--- src/rtl/cache_store_buffer.sv ---
// Store buffer in front of the cache way write stage.
// CPU stores (one-hot hit way + data) are queued in a small circular FIFO.
// At most one store drains per cycle onto a registered targetWay/data pair.
// A targetWay of zero means no write this cycle.
// A store whose way vector is zero or multi-hot still completes its handshake.
// Such a store is dropped, and errPulse is raised for one cycle.
module cache_store_buffer #(
  parameter int NUM_WAYS   = 4,
  parameter int DATA_WIDTH = 32,
  parameter int DEPTH      = 4
) (
  input  logic                       clk,
  input  logic                       rst,
  input  logic                       storeValid,
  output logic                       storeReady,
  input  logic [NUM_WAYS-1:0]        storeWay,
  input  logic [DATA_WIDTH-1:0]      storeData,
  input  logic                       stall,
  output logic [NUM_WAYS-1:0]        targetWay,
  output logic [DATA_WIDTH-1:0]      data,
  output logic [$clog2(DEPTH):0]     count,
  output logic                       empty,
  output logic                       full,
  output logic                       errPulse
);

  localparam int PTR_W = $clog2(DEPTH);
  localparam int CNT_W = PTR_W + 1;

  logic [NUM_WAYS-1:0]   way_mem  [DEPTH];
  logic [DATA_WIDTH-1:0] data_mem [DEPTH];

  logic [PTR_W-1:0] wr_ptr;
  logic [PTR_W-1:0] rd_ptr;
  logic [CNT_W-1:0] count_q;

  logic push_hs;
  logic way_ok;
  logic do_push;
  logic do_pop;

  // Status flags come straight from the registered occupancy.
  // Because of this, a pop cannot free a slot for a push in the same cycle.
  assign full       = (count_q == CNT_W'(DEPTH));
  assign empty      = (count_q == '0);
  assign storeReady = !full;
  assign count      = count_q;

  assign push_hs = storeValid && storeReady;
  assign way_ok  = $onehot(storeWay);
  assign do_push = push_hs && way_ok;
  assign do_pop  = !stall && !empty;

  // Entry storage; contents need no reset because count gates every read.
  always_ff @(posedge clk) begin
    if (!rst && do_push) begin
      way_mem[wr_ptr]  <= storeWay;
      data_mem[wr_ptr] <= storeData;
    end
  end

  // Pointers wrap naturally since DEPTH is a power of two.
  always_ff @(posedge clk) begin
    if (rst) begin
      wr_ptr  <= '0;
      rd_ptr  <= '0;
      count_q <= '0;
    end else begin
      if (do_push) wr_ptr <= wr_ptr + PTR_W'(1);
      if (do_pop)  rd_ptr <= rd_ptr + PTR_W'(1);
      case ({do_push, do_pop})
        2'b10:   count_q <= count_q + CNT_W'(1);
        2'b01:   count_q <= count_q - CNT_W'(1);
        default: count_q <= count_q;
      endcase
    end
  end

  // Registered drain port; zero whenever no entry is popped.
  always_ff @(posedge clk) begin
    if (rst || !do_pop) begin
      targetWay <= '0;
      data      <= '0;
    end else begin
      targetWay <= way_mem[rd_ptr];
      data      <= data_mem[rd_ptr];
    end
  end

  // One-cycle flag for an accepted store with a malformed way vector.
  always_ff @(posedge clk) begin
    if (rst) begin
      errPulse <= 1'b0;
    end else begin
      errPulse <= push_hs && !way_ok;
    end
  end

endmodule

--- config.mk ---
export PLATFORM = ihp-sg13g2
export DESIGN_NAME = cache_store_buffer
export DESIGN_NICKNAME = d
export VERILOG_FILES = /design/src/rtl/cache_store_buffer.sv
export SDC_FILE = /design/constraint.sdc
export NUM_CORES = 1
export LEC_CHECK = 0
export ABC_AREA = 1
export BUFFER_PORTS_ARGS = -buffer_cell sg13g2_buf_2
export CORE_ASPECT_RATIO = 0.6
export CORE_MARGIN = 24
export CORE_UTILIZATION = 23
export CTS_CLUSTER_DIAMETER = 40
export CTS_CLUSTER_SIZE = 7
export DETAILED_ROUTE_END_ITERATION = 12
export SYNTH_ARGS = -nofsm -noshare
export SYNTH_HDL_FRONTEND = slang
export SYNTH_SLANG_ARGS = --single-unit
--- constraint.sdc ---
create_clock -name clk -period 1.2 [get_ports clk]
set_input_delay 0.24 -clock clk [delete_from_list [all_inputs] [get_ports clk]]
set_output_delay 0.24 -clock clk [all_outputs]
set_load 0.05 [all_outputs]
# Word level (Yosys, flattened, before mapping)
# Memories as Yosys holds them, arrays and structs flattened. A register that Yosys moved wholly into a read port is not among the register bits.
# Index checks and enable logic that the tools add are counted.
# op_classes
muxes,3
addsub,7
reduce_logical,14
eq_ne,4
# op_table
op,n
1-bit zero test,6
3-bit case mux with 2 select lines,1
1-bit logical AND,5
1-bit by 1-bit adder with 2-bit output,2
2-bit by 1-bit adder with 2-bit output (second input constant),2
2-bit by 2-bit adder with 3-bit output,1
3-bit by 1-bit adder with 3-bit output (second input constant),1
3-bit by 1-bit equality test with 1-bit output (second input constant),1
3-bit equality test (second input constant),1
3-bit zero test,1
3-bit by 1-bit subtractor with 3-bit output (second input constant),1
2-bit by 1-bit equality test with 1-bit output (second input constant),1
2-bit equality test (second input constant),1
1-bit 2-to-1 mux,2
2-bit nonzero test,1
1-bit logical OR,1
# word_totals
ramBits,144
register_bits,8
wordCells,34
out_inout_bits,43
memories,2
input_bits,40
# memory_table
name,words,word_bits,rd,rd_ports_with_merged_regs,wr,line,source
data_mem,4,32,1,1,1,31,logic [DATA_WIDTH-1:0] data_mem [DEPTH];
way_mem,4,4,1,1,1,30,logic [NUM_WAYS-1:0] way_mem [DEPTH];

# Longest topological paths before layout
# logic_depth
ltp_word,7
ltp_mapped,10
ltp_nobuf,10

# Least setup slack after synthesis
# No wires, ideal clock.
# synth_path
kind,flip-flop to flip-flop
startpoint,"reg count_q[0], in the netlist count[0]"
endpoint,"reg count_q[0], in the netlist count[0]"
setup_slack_ps,-320
n_path_buf,0
t_required_ps,1078
setup_ps,122
t_arrival_ps,1398
period_less_slack_ps,1520
path_stages_with_launch,10
path_cell_list,dfrbpq_1 -> nor2_2 -> inv_1 -> nor2_1 -> nor2_2 -> inv_1 -> nand3_1 -> nand2_1 -> xnor2_1 -> nor2_1
# synth_between
elab_cells_between_ends,13
classes_between,add/sub (2); eq/ne (3); mux (1); reduce/logical (7)
# synth_rtl
item,line,source
"start, declared",35,logic [CNT_W-1:0] count_q;
"start signal, assigned",72,2'b10: count_q <= count_q + CNT_W'(1);
"start signal, assigned",73,2'b01: count_q <= count_q - CNT_W'(1);
"start signal, assigned",74,default: count_q <= count_q;
3-bit zero test (*),45,assign empty = (count_q == '0);
named net empty,22,"output logic empty,"
1-bit zero test (*),52,assign do_pop = !stall && !empty;
1-bit logical AND (*),52,
2-bit by 1-bit equality test with 1-bit output or 2-bit equality test (tied branches),71,"case ({do_push, do_pop})"
3-bit case mux with 2 select lines or 2-bit nonzero test (tied branches),n/a,
# Mark *: on every way through the listed nets, which the timed path passes. The rest lies on a longest branch.
# A chain may end at the register's enable or synchronous reset.

# Worst setup path in the final report
# layout_path
startpoint,"reg count_q[1], in the netlist count[1]"
endpoint,mem data_mem[1][31]
# layout_between
elab_chain_len,7
# layout_lines
item,line,source
3-bit equality test,44,assign full = (count_q == CNT_W'(DEPTH));
1-bit zero test,46,assign storeReady = !full;
1-bit logical AND,49,assign push_hs = storeValid && storeReady;
1-bit logical AND,51,assign do_push = push_hs && way_ok;
1-bit logical AND,56,if (!rst && do_push) begin
1-bit 2-to-1 mux,56,
1-bit 2-to-1 mux (not written as such),58,data_mem[wr_ptr] <= storeData;
"end, declared",31,
# No other way between the ends.

==> results.sh <==
export IMPL_synth_cell_area_sq_um=15100
export IMPL_post_place_cells=1195
export IMPL_min_delay_path_class="in -> reg"
export IMPL_max_slew_margin_pct=91.5
export IMPL_drv_fanout=1
export IMPL_outcome="complete, but fails checks"
export IMPL_synthesis_instances=853
export IMPL_n_fill_cell=4009
export IMPL_worstSetupPathType="reg -> reg"
export IMPL_grt_util_metal4_pct=0.00901
export IMPL_grt_first_pass_wirelength_microns=49100
export IMPL_cp_data_arrival_time_ps=1460
export IMPL_yosys_area_top_type_share_pct=61.1
export IMPL_cellLeakagePower_nw=2760
export IMPL_critical_path_slowest_cell="sg13g2_dfrbpq_2"
export IMPL_tapCellCount=0
export IMPL_startpoint_type="register"
export IMPL_multi_input_logic_area_sq_um=5020
export IMPL_unrepaired_setup_endpoints_after_global_routing="true"
export IMPL_clock_net_sink_count=188
export IMPL_setup_ws_ps=-87.8
export IMPL_crit_family="simple AND/OR/NAND/NOR gates"
export IMPL_final_cells=1269
export IMPL_cp_num_buf_inv=4
export IMPL_p_clk_share_pct=35.9
export IMPL_route_final_wire_length_microns=33100
export IMPL_most_frequent_standard_cell_in_the_layout_excluding_fill_and_tap_cells="sg13g2_tiehi"
export IMPL_most_common_layout_cells="188 x sg13g2_tiehi, 185 x sg13g2_dfrbpq_1, 151 x sg13g2_o21ai_1"
export IMPL_highest_clock_rate_mhz=777
export IMPL_power_density_nw_per_um2=1020
export IMPL_grt_use_total_pct=4.62
export IMPL_clk_transition_reported_paths_ps=20
export IMPL_grt_overflow_total=0
export IMPL_intPower_w=0.0178
export IMPL_tightest_slew_ps=213
export IMPL_grt_util_metal3_pct=8.04
export IMPL_switching_share_pct=22.3
export IMPL_gr_max_usage_layer="Metal2"
export IMPL_seq_area_sq_um=9220
export IMPL_floorplan_core_area_sq_um=63700
export IMPL_die_area_sq_um=93300
export IMPL_path_common_cell="sg13g2_buf_16"
export IMPL_violations="fanout limit, setup timing"
export IMPL_clk_insertion_delay_late_ps=300
export IMPL_area_growth_pct=49.6
export IMPL_detail_route_drc_violations=0
export IMPL_yosysWarningCount=1
export IMPL_grt_antenna_before_repair=0
export IMPL_drv_cap=0
export IMPL_dp_hpwl_microns=24700
export IMPL_timing_critical_path_fanout_max=8
export IMPL_port_buffer_count=82
export IMPL_place_gp_congestion=0.487
export IMPL_critical_path_max_stage_delay_ps=190
export IMPL_avgRoutedWirePerCell_microns=26.1
export IMPL_clk_path_buf_depth=3
export IMPL_drt_first_iter_violations=268
export IMPL_ir_worst_vdd_uv=12600
export IMPL_cts_hold_buffers_added=0
export IMPL_dr_pass1_iters=4
export IMPL_cts_buffers=49
export IMPL_cts_tree="done"
export IMPL_synthDistinctLibCells=23
export IMPL_drtAntennaViolNets=0
export IMPL_number_of_pins_with_negative_max_slew_slack_in_the_final_report=0
export IMPL_critical_path_required_ps=1370
export IMPL_clockRootBuffer="sg13g2_buf_16"
export IMPL_seq_power_share_pct=45.9
export IMPL_netSwitchingPower_w=0.00513
export IMPL_avgViaCountPerCell=5.15
export IMPL_synth_seq_area_share_pct=61.1
export IMPL_proportion_of_layout_cells_with_a_drive_suffix_above_1_pct=27.9
export IMPL_layout_nets=1306
export IMPL_row_count=51
export IMPL_finalCriticalPeriod_ps=1290
export IMPL_grt_util_metal2_pct=10.6
export IMPL_dr_total_vias=6539
export IMPL_first_global_vias=6860
export IMPL_hold_ws_ps=141
export IMPL_synth_seq_cells=188
export IMPL_skew_ps=7.89
export IMPL_setup_total_negative_slack_ps=-3840
export IMPL_floorplan_initialDensity_pct=23.7
export IMPL_synthTopCellsByArea="sg13g2_dfrbpq_1 61%, sg13g2_o21ai_1 9.1%, sg13g2_a21oi_1 8.7%"
export IMPL_floorplan_io_pins=83
export IMPL_power_share_combinational_pct=18.2
export IMPL_crit_path_end_kind="register"
export IMPL_report_final_setup_viol=93
export IMPL_synth_top_area_cell="sg13g2_dfrbpq_1"
export IMPL_hold_viol=0
export IMPL_critical_path_cell_chain="nor2_2, buf_2, a21oi_2, nand3_1, nor2b_2, nand2_2, buf_8, buf_16, buf_16, mux2_1"
export IMPL_antennaDiodeCount=0
export IMPL_fp_dieH_microns=246
export IMPL_postSynthAreaPerCell_sq_um=17.7
export IMPL_cts_htree_levels=5
export IMPL_grt_start_max_net_pins=17
export IMPL_die_x_microns=379
export IMPL_final_min_period_over_clock_period_pct=107
export IMPL_synth_top_flop_cell="sg13g2_dfrbpq_1"
flip-flops by register name, indices dropped and copies added (netlist names):
| signal | flops |
|---|---|
| count | 3 |
| data | 32 |
| data_mem | 128 |
| errPulse | 1 |
| rd_ptr | 2 |
| targetWay | 4 |
| way_mem | 16 |
| wr_ptr | 2 |
metrics by stage:
stage	utilization [%]	instance area, sq um	setup slack [ps]	total power (W)
detailed placement	28.5	18200	-340	0.0144
CTS	34.4	21900	-141	0.0229
global route	35.5	22600	-162	0.0239
floorplan	-	16500	-15.9	0.0128
global placement	28.5	18200	-315	0.0143
finish	35.5	22600	-87.8	0.0230
final cells by class:
class	count	share of cell area, %
inverter	118	2.87
sequential	188	40.8
multi-input combinational	488	22.2
clock inverter	4	0.0965
clock buffer	50	9.88
timing repair buffer	233	18.1
tie	188	6.05
cell families after synthesis:
kind of cell / share of synthesized area, %
compound gates: 17.8
flops: 61.1
buf+inv: 8.72
simple gates: 7.75
mux: 4.21
xor+xnor: 0.385
other cells: 0.0481
power by group through the flow:
stage / clock network, W / logic [W] / registers [W]
after CTS: 0.00834 / 0.00401 / 0.0105
after floorplan: 0 / 0.00185 / 0.0109
after global routing: 0.00862 / 0.00462 / 0.0106
final: 0.00824 / 0.00418 / 0.0105
after detailed placement: 0 / 0.00376 / 0.0106
after global placement: 0 / 0.00370 / 0.0106
worst min-delay path: stages:
cell            delay [ps]
sg13g2_buf_2            80
sg13g2_nand2_2          40
sg13g2_o21ai_1          30
worst paths after layout:
check / startpoint / end / slack [ps] / depth (start not counted)
min: storeData[23] / data_mem[2][23]$_DFFE_PP_ / 140 / 3
max reg2reg: count[1]$_SDFFE_PP0P_ / data_mem[1][31]$_DFFE_PP_ / -90 / 10
min reg2reg: data_mem[1][20]$_DFFE_PP_ / data_mem[1][20]$_DFFE_PP_ / 290 / 2
max: count[1]$_SDFFE_PP0P_ / data_mem[1][31]$_DFFE_PP_ / -90 / 10
per-layer routing:
layer   wire [microns]  vias up
Metal5               0        -
Metal4             317        0
Metal3           15300       83
Metal2           17500     2858
Metal1               -     3598
synthesized netlist by cell type, types with 3 or more instances:
library cell     number
sg13g2_buf_4         20
sg13g2_xnor2_1        3
sg13g2_dfrbpq_1     188
sg13g2_nand2_1       89
sg13g2_buf_2          5
sg13g2_nor2_1        40
sg13g2_nor2_2         3
sg13g2_mux2_1        35
sg13g2_nor3_1         6
sg13g2_o21ai_1      151
sg13g2_buf_1         27
sg13g2_buf_8          6
sg13g2_nand3_1        6
sg13g2_nor2b_1        3
sg13g2_a21oi_1      144
sg13g2_inv_1        118
what timing repair did:
action	in CTS	in global routing
setup buffers	19	8
setup endpoints to repair	142	163
pin swaps	11	16
gates cloned	0	0
gates resized for setup	148	86
No activity file was read; power rests on OpenSTA's default activity.
